==> config.mk <==
export PLATFORM = ihp-sg13g2
export DESIGN_NAME = proc_exec_mem_unit
export DESIGN_NICKNAME = d
export VERILOG_FILES = /design/src/rtl/proc_pkg.sv /design/src/rtl/proc_alu.sv /design/src/rtl/proc_exec_mem_unit.sv
export SDC_FILE = /design/constraint.sdc
export NUM_CORES = 2
export LEC_CHECK = 0
export BUFFER_PORTS_ARGS = -buffer_cell sg13g2_buf_4
export CAP_MARGIN = 25
export CORE_ASPECT_RATIO = 1.25
export CORE_MARGIN = 35
export CORE_UTILIZATION = 64
export CTS_BUF_LIST = sg13g2_buf_4
export DETAILED_ROUTE_END_ITERATION = 12
export HOLD_SLACK_MARGIN = 0.02
export PLACE_DENSITY = 0.84
export SKIP_LAST_GASP = 1
export SYNTH_ARGS = -nofsm -noshare
export SYNTH_HDL_FRONTEND = slang
export SYNTH_HIERARCHICAL = 1
export SYNTH_SLANG_ARGS = --single-unit
==> constraint.sdc <==
create_clock -name clock -period 4.7 [get_ports clock]
set_input_delay 0 -clock clock [delete_from_list [all_inputs] [get_ports clock]]
set_output_delay 0 -clock clock [all_outputs]
set_load 0.01 [all_outputs]
==> src/rtl/proc_pkg.sv <==
// proc_pkg: shared widths, opcodes, instruction fields and program ROM image
package proc_pkg;
    localparam int DW = 32;
    localparam int AW = 5;
    localparam logic [4:0] OP_ADD  = 5'b00000;
    localparam logic [4:0] OP_SUB  = 5'b00001;
    localparam logic [4:0] OP_AND  = 5'b00010;
    localparam logic [4:0] OP_OR   = 5'b00011;
    localparam logic [4:0] OP_XOR  = 5'b00100;
    localparam logic [4:0] OP_NOT  = 5'b00101;
    localparam logic [4:0] OP_SLL  = 5'b00110;
    localparam logic [4:0] OP_SRL  = 5'b00111;
    localparam logic [4:0] OP_SRA  = 5'b01000;
    localparam logic [4:0] OP_SLT  = 5'b01001;
    localparam logic [4:0] OP_SLTU = 5'b01010;
    localparam logic [4:0] OP_MOVA = 5'b01011;
    localparam logic [4:0] OP_MUL  = 5'b01100;
    localparam logic [4:0] OP_INC  = 5'b01101;
    localparam logic [4:0] OP_DEC  = 5'b01110;
    localparam int OP_MSB   = 31;
    localparam int OP_LSB   = 27;
    localparam int RDST_MSB = 26;
    localparam int RDST_LSB = 22;
    localparam int RS2_MSB  = 9;
    localparam int RS2_LSB  = 5;
    localparam int RS1_MSB  = 4;
    localparam int RS1_LSB  = 0;
    // r1=r0+r0, r2=r1+1, r3=r2+r1, r4=r3-r2, r5=r3<<r2, r6=r5*r3, r7=r6^r1, r8=r7-1
    localparam logic [DW-1:0] PROG_ROM [0:31] = '{
        32'h0040_0000, 32'h6880_0001, 32'h00C0_0022, 32'h0900_0043,
        32'h3140_0043, 32'h6180_0065, 32'h21C0_0026, 32'h7200_0007,
        32'h0, 32'h0, 32'h0, 32'h0, 32'h0, 32'h0, 32'h0, 32'h0,
        32'h0, 32'h0, 32'h0, 32'h0, 32'h0, 32'h0, 32'h0, 32'h0,
        32'h0, 32'h0, 32'h0, 32'h0, 32'h0, 32'h0, 32'h0, 32'h0
    };
endpackage

==> src/rtl/proc_alu.sv <==
// proc_alu: combinational 5-bit-opcode ALU, modulo-2^32 arithmetic
//   op [4:0] opcode, a/b [DW-1:0] operands, y [DW-1:0] result, zero = (y == 0)
module proc_alu
    import proc_pkg::*;
(
    input  logic [4:0]    op,
    input  logic [DW-1:0] a,
    input  logic [DW-1:0] b,
    output logic [DW-1:0] y,
    output logic          zero
);
    always_comb begin
        y = '0;
        case (op)
            OP_ADD:  y = a + b;
            OP_SUB:  y = a - b;
            OP_AND:  y = a & b;
            OP_OR:   y = a | b;
            OP_XOR:  y = a ^ b;
            OP_NOT:  y = ~a;
            OP_SLL:  y = a << b[4:0];
            OP_SRL:  y = a >> b[4:0];
            OP_SRA:  y = $signed(a) >>> b[4:0];
            OP_SLT:  y = {31'b0, $signed(a) < $signed(b)};
            OP_SLTU: y = {31'b0, a < b};
            OP_MOVA: y = a;
            OP_MUL:  y = a * b;
            OP_INC:  y = a + 32'd1;
            OP_DEC:  y = a - 32'd1;
            default: y = '0;
        endcase
    end
    assign zero = (y == '0);
endmodule

==> src/rtl/proc_exec_mem_unit.sv <==
// proc_exec_mem_unit: instruction ROM, 32x32 data memory and ALU of the teaching processor
//   clock, reset_n         : clock and synchronous active-low reset (clears data memory only)
//   prog_addr -> prog_data : combinational ROM lookup
//   mem_addr, mem_wdata, mem_read -> mem_rdata : async read, write on posedge when mem_read=0
//   alu_op, alu_a, alu_b, alu_dst -> alu_out, alu_dst_o, alu_zero : combinational ALU
module proc_exec_mem_unit
    import proc_pkg::*;
(
    input  logic          clock,
    input  logic          reset_n,
    input  logic [AW-1:0] prog_addr,
    output logic [DW-1:0] prog_data,
    input  logic [AW-1:0] mem_addr,
    input  logic [DW-1:0] mem_wdata,
    input  logic          mem_read,
    output logic [DW-1:0] mem_rdata,
    input  logic [4:0]    alu_op,
    input  logic [DW-1:0] alu_a,
    input  logic [DW-1:0] alu_b,
    input  logic [AW-1:0] alu_dst,
    output logic [DW-1:0] alu_out,
    output logic [AW-1:0] alu_dst_o,
    output logic          alu_zero
);
    logic [DW-1:0] mem [0:2**AW-1];

    assign prog_data = PROG_ROM[prog_addr];
    assign mem_rdata = mem[mem_addr];
    assign alu_dst_o = alu_dst;

    // reset wins over a same-cycle write
    always_ff @(posedge clock) begin
        if (!reset_n)
            for (int i = 0; i < 2**AW; i++) mem[i] <= '0;
        else if (!mem_read)
            mem[mem_addr] <= mem_wdata;
    end

    proc_alu u_alu (
        .op   (alu_op),
        .a    (alu_a),
        .b    (alu_b),
        .y    (alu_out),
        .zero (alu_zero)
    );
endmodule

==> flow_summary.json <==
{
  "synth.most_common_cell": "nand2_1",
  "hold_violations": 0,
  "yosys_warnings": 4,
  "multi_input_area_um2": 91800,
  "cts_buffers": 202,
  "rsz0062_at_grt": "yes",
  "reg.largest.list": "mem (1024)",
  "routabilityCongestion": 0.592,
  "path_clk_slew_ns": 0.05,
  "grt.busiest_layer": "Metal2",
  "cts.sinks": 1024,
  "fmax_mhz": 191,
  "num_rows": 147,
  "cts_max_level": 5,
  "core-area_um2": 249000,
  "synth-compound-area-share": 0.122,
  "setup.worst_path.class": "in2out",
  "end_kind": "primary output",
  "place.port_buffers": 191,
  "gr-total-overflow": 0,
  "p_per_area_nw_per_um2": 244,
  "status": "finished with violations",
  "grt_pass1_wl_mm": 602,
  "min-delay-start": "mem_wdata[26]",
  "drive_above_1_share": 0.0845,
  "grt_start_max_net_pins": 17,
  "ff2ff_path_depth": 3,
  "die_area_um2": 327000,
  "cp_slowest_cell": "xnor2_1",
  "synth-xor-area-share": 0.0953,
  "synth_comb_area_leader": "simple AND/OR/NAND/NOR gates",
  "min_period_ns": 5.24,
  "vias": 90375,
  "ys_types": 42,
  "grt_use_metal2": 0.403,
  "die_height_um": 631,
  "leakagePower_nw": 5660,
  "grt_pass1_vias": 81161,
  "power_mw": 42.8,
  "synthMuxAreaShare": 0.0930,
  "yosys-top-cells-area": "dfrbpq_1 (31%), nand2_1 (10%), mux2_1 (9.2%), o21ai_1 (7.8%), xnor2_1 (7.3%)",
  "place_hpwl_mm": 324,
  "grt_usage": 0.153,
  "ys_seq_area_frac": 0.311,
  "synth_commonest_cells": "nand2_1 (2,231), o21ai_1 (1,386), dfrbpq_1 (1,024)",
  "drtIter0Drc": 8447,
  "die_w_um": 519,
  "drc": 0,
  "vdd_ir_drop_max_mv": 90.3,
  "ios": 221,
  "fin_skew_ns": 0,
  "largest_reg_flops": 1024,
  "wl_per_cell_um": 30.1,
  "drv_slew": 0,
  "areaGrowthSynthToFinish_pct": 8.77,
  "r2r_start": "mem[22][15]$_SDFFCE_PN0P_",
  "dpl_worst_slack_ns": -0.426,
  "dr.pass1.iters": 7,
  "startpoint_type": "input pin",
  "largest_register": "mem",
  "postPlaceCellArea_um2": 167000,
  "r2r_slack_ns": 3.80,
  "insertion_delay_ns": 0.60,
  "avgSynthCellArea_um2": 14.4,
  "final_area_um2": 175000,
  "final_nets": 13685,
  "hold_class": "in2reg",
  "initial_core_util": 0.647,
  "clockBufferDepth": 4,
  "violations": "max-fanout violations, negative setup slack",
  "worst_slew_margin_rel": 0.677,
  "critPathLaunch": "alu_a[10]",
  "routed_wl_mm": 411,
  "via_per_inst": 6.62,
  "synth_ff_type": "dfrbpq_1",
  "cts_root_buf": "buf_4",
  "antenna_found_initial": 1,
  "yosys.area_share.simple": 0.258,
  "synth_area_leader_cell": "dfrbpq_1",
  "route.antenna.remaining_nets": 0,
  "setup_tns_ns": -2.55,
  "ys_seq_elements": 1024,
  "cpPeakStageDelay_ns": 0.28,
  "fin_ws_ns": -0.542,
  "max_cap_viol_count": 0,
  "use_metal3": 0.187,
  "worstReg2RegEnd": "mem[22][15]$_SDFFCE_PN0P_",
  "crit_arrival_ns": 5.24,
  "setup_violations": 7,
  "insertedDiodeCount": 0,
  "synth_area_um2": 161000,
  "endpoint": "alu_zero",
  "seq_area_um2": 50200,
  "tap_cells": 0,
  "metal4_usage": 0.0471,
  "synthCells": 11175,
  "path_max_fanout": 8,
  "drv_fanout": 1,
  "worstPathRequired_ns": 4.70,
  "fillers": 11549,
  "period_share": 1.12,
  "yosys.area.top_type_share": 0.311,
  "worst_pin_slew_ns": 0.811,
  "cts_tree": "built"
}
==> per-stage QoR <==
| step | util | cells | hold WS [ns] |
|---|---|---|---|
| after floorplan | - | 12216 | 0.0669 |
| final | 0.703 | 13648 | 0.119 |
| after global placement | 0.670 | 13079 | 0.0000419 |
| after CTS | 0.698 | 13554 | 0.0235 |
| after global routing | 0.703 | 13648 | 0.0302 |
| after detailed placement | 0.670 | 13079 | 0.0000419 |
==> layer usage <==
layer	vias up	wire length [um]
Metal1	41808	-
Metal2	41340	197000
Metal3	7059	144000
Metal5	-	912
Metal4	168	69900
==> cell families after synthesis <==
group,count (synthesis)
and+or+nand+nor,4888
buffers and inverters,1335
xor gates and xnor gates,1057
AOI/OAI and AO/OA,2048
other,2
DFF,1024
muxes,821
==> cell type report <==
cell class | instances | area share
clock inverter | 77 | 0.00260
tie | 1043 | 0.0432
sequential | 1024 | 0.286
timing repair buffer | 2336 | 0.122
multi-input combinational | 8814 | 0.524
inverter | 145 | 0.00452
clock buffer | 209 | 0.0173
==> critical path, delay by kind of cell <==
kind            cells  cell delay (ns)
compound gates     13             1.67
buf+inv            10             1.05
simple gates        9             1.17
xor+xnor            7             1.33
==> timing repair <==
| action | in CTS | in global routing |
|---|---|---|
| gates cloned | 0 | 0 |
| setup buffers | 104 | 95 |
| resized for setup | 133 | 95 |
| pin swaps | 100 | 144 |
| setup endpoints to repair | 5 | 11 |
| hold endpoints to repair | 982 | 93 |
| hold buffers | 87 | 22 |
==> report_power, final <==
part           switching, mW  total (mW)  internal [mW]
registers             0.0206        11.8           11.8
logic                   14.8        27.1           12.3
clock network           2.15        3.85           1.70
==> worst min-delay path by stage <==
stage                               end  slack, ns  cells past startpoint
2_1_floorplan              alu_dst_o[0]       0.07                      1
3_3_place_gp               alu_dst_o[0]    0.00004                      0
3_5_place_dp               alu_dst_o[0]    0.00004                      0
4_1_cts        mem[3][26]$_SDFFCE_PN0P_       0.02                      5
5_1_grt        mem[3][26]$_SDFFCE_PN0P_       0.03                      5
6_report       mem[3][26]$_SDFFCE_PN0P_       0.12                      5
==> layout by cell type (no fill, tap or decap), types with 23 or more instances in the layout <==
cell type and n:
nand2_1 2203, buf_1 1820, o21ai_1 1386, dfrbpq_1 1024
tiehi 1024, mux2_1 817, xnor2_1 814, nand3_1 566
nor2_1 478, nand2_2 442, buf_4 405, a21oi_1 360
and2_1 354, xor2_1 243, inv_1 203, nand4_1 195
or2_1 140, nand2b_1 129, buf_2 129, dlygate4sd3_1 109
a22oi_1 108, a21o_1 99, nor2b_1 97, a221oi_1 76
nor3_1 69, buf_8 60, or4_1 49, nor4_2 26
nand3b_1 25, and3_1 25, nor4_1 23
Note: power is estimated with default switching activity, not from simulation.
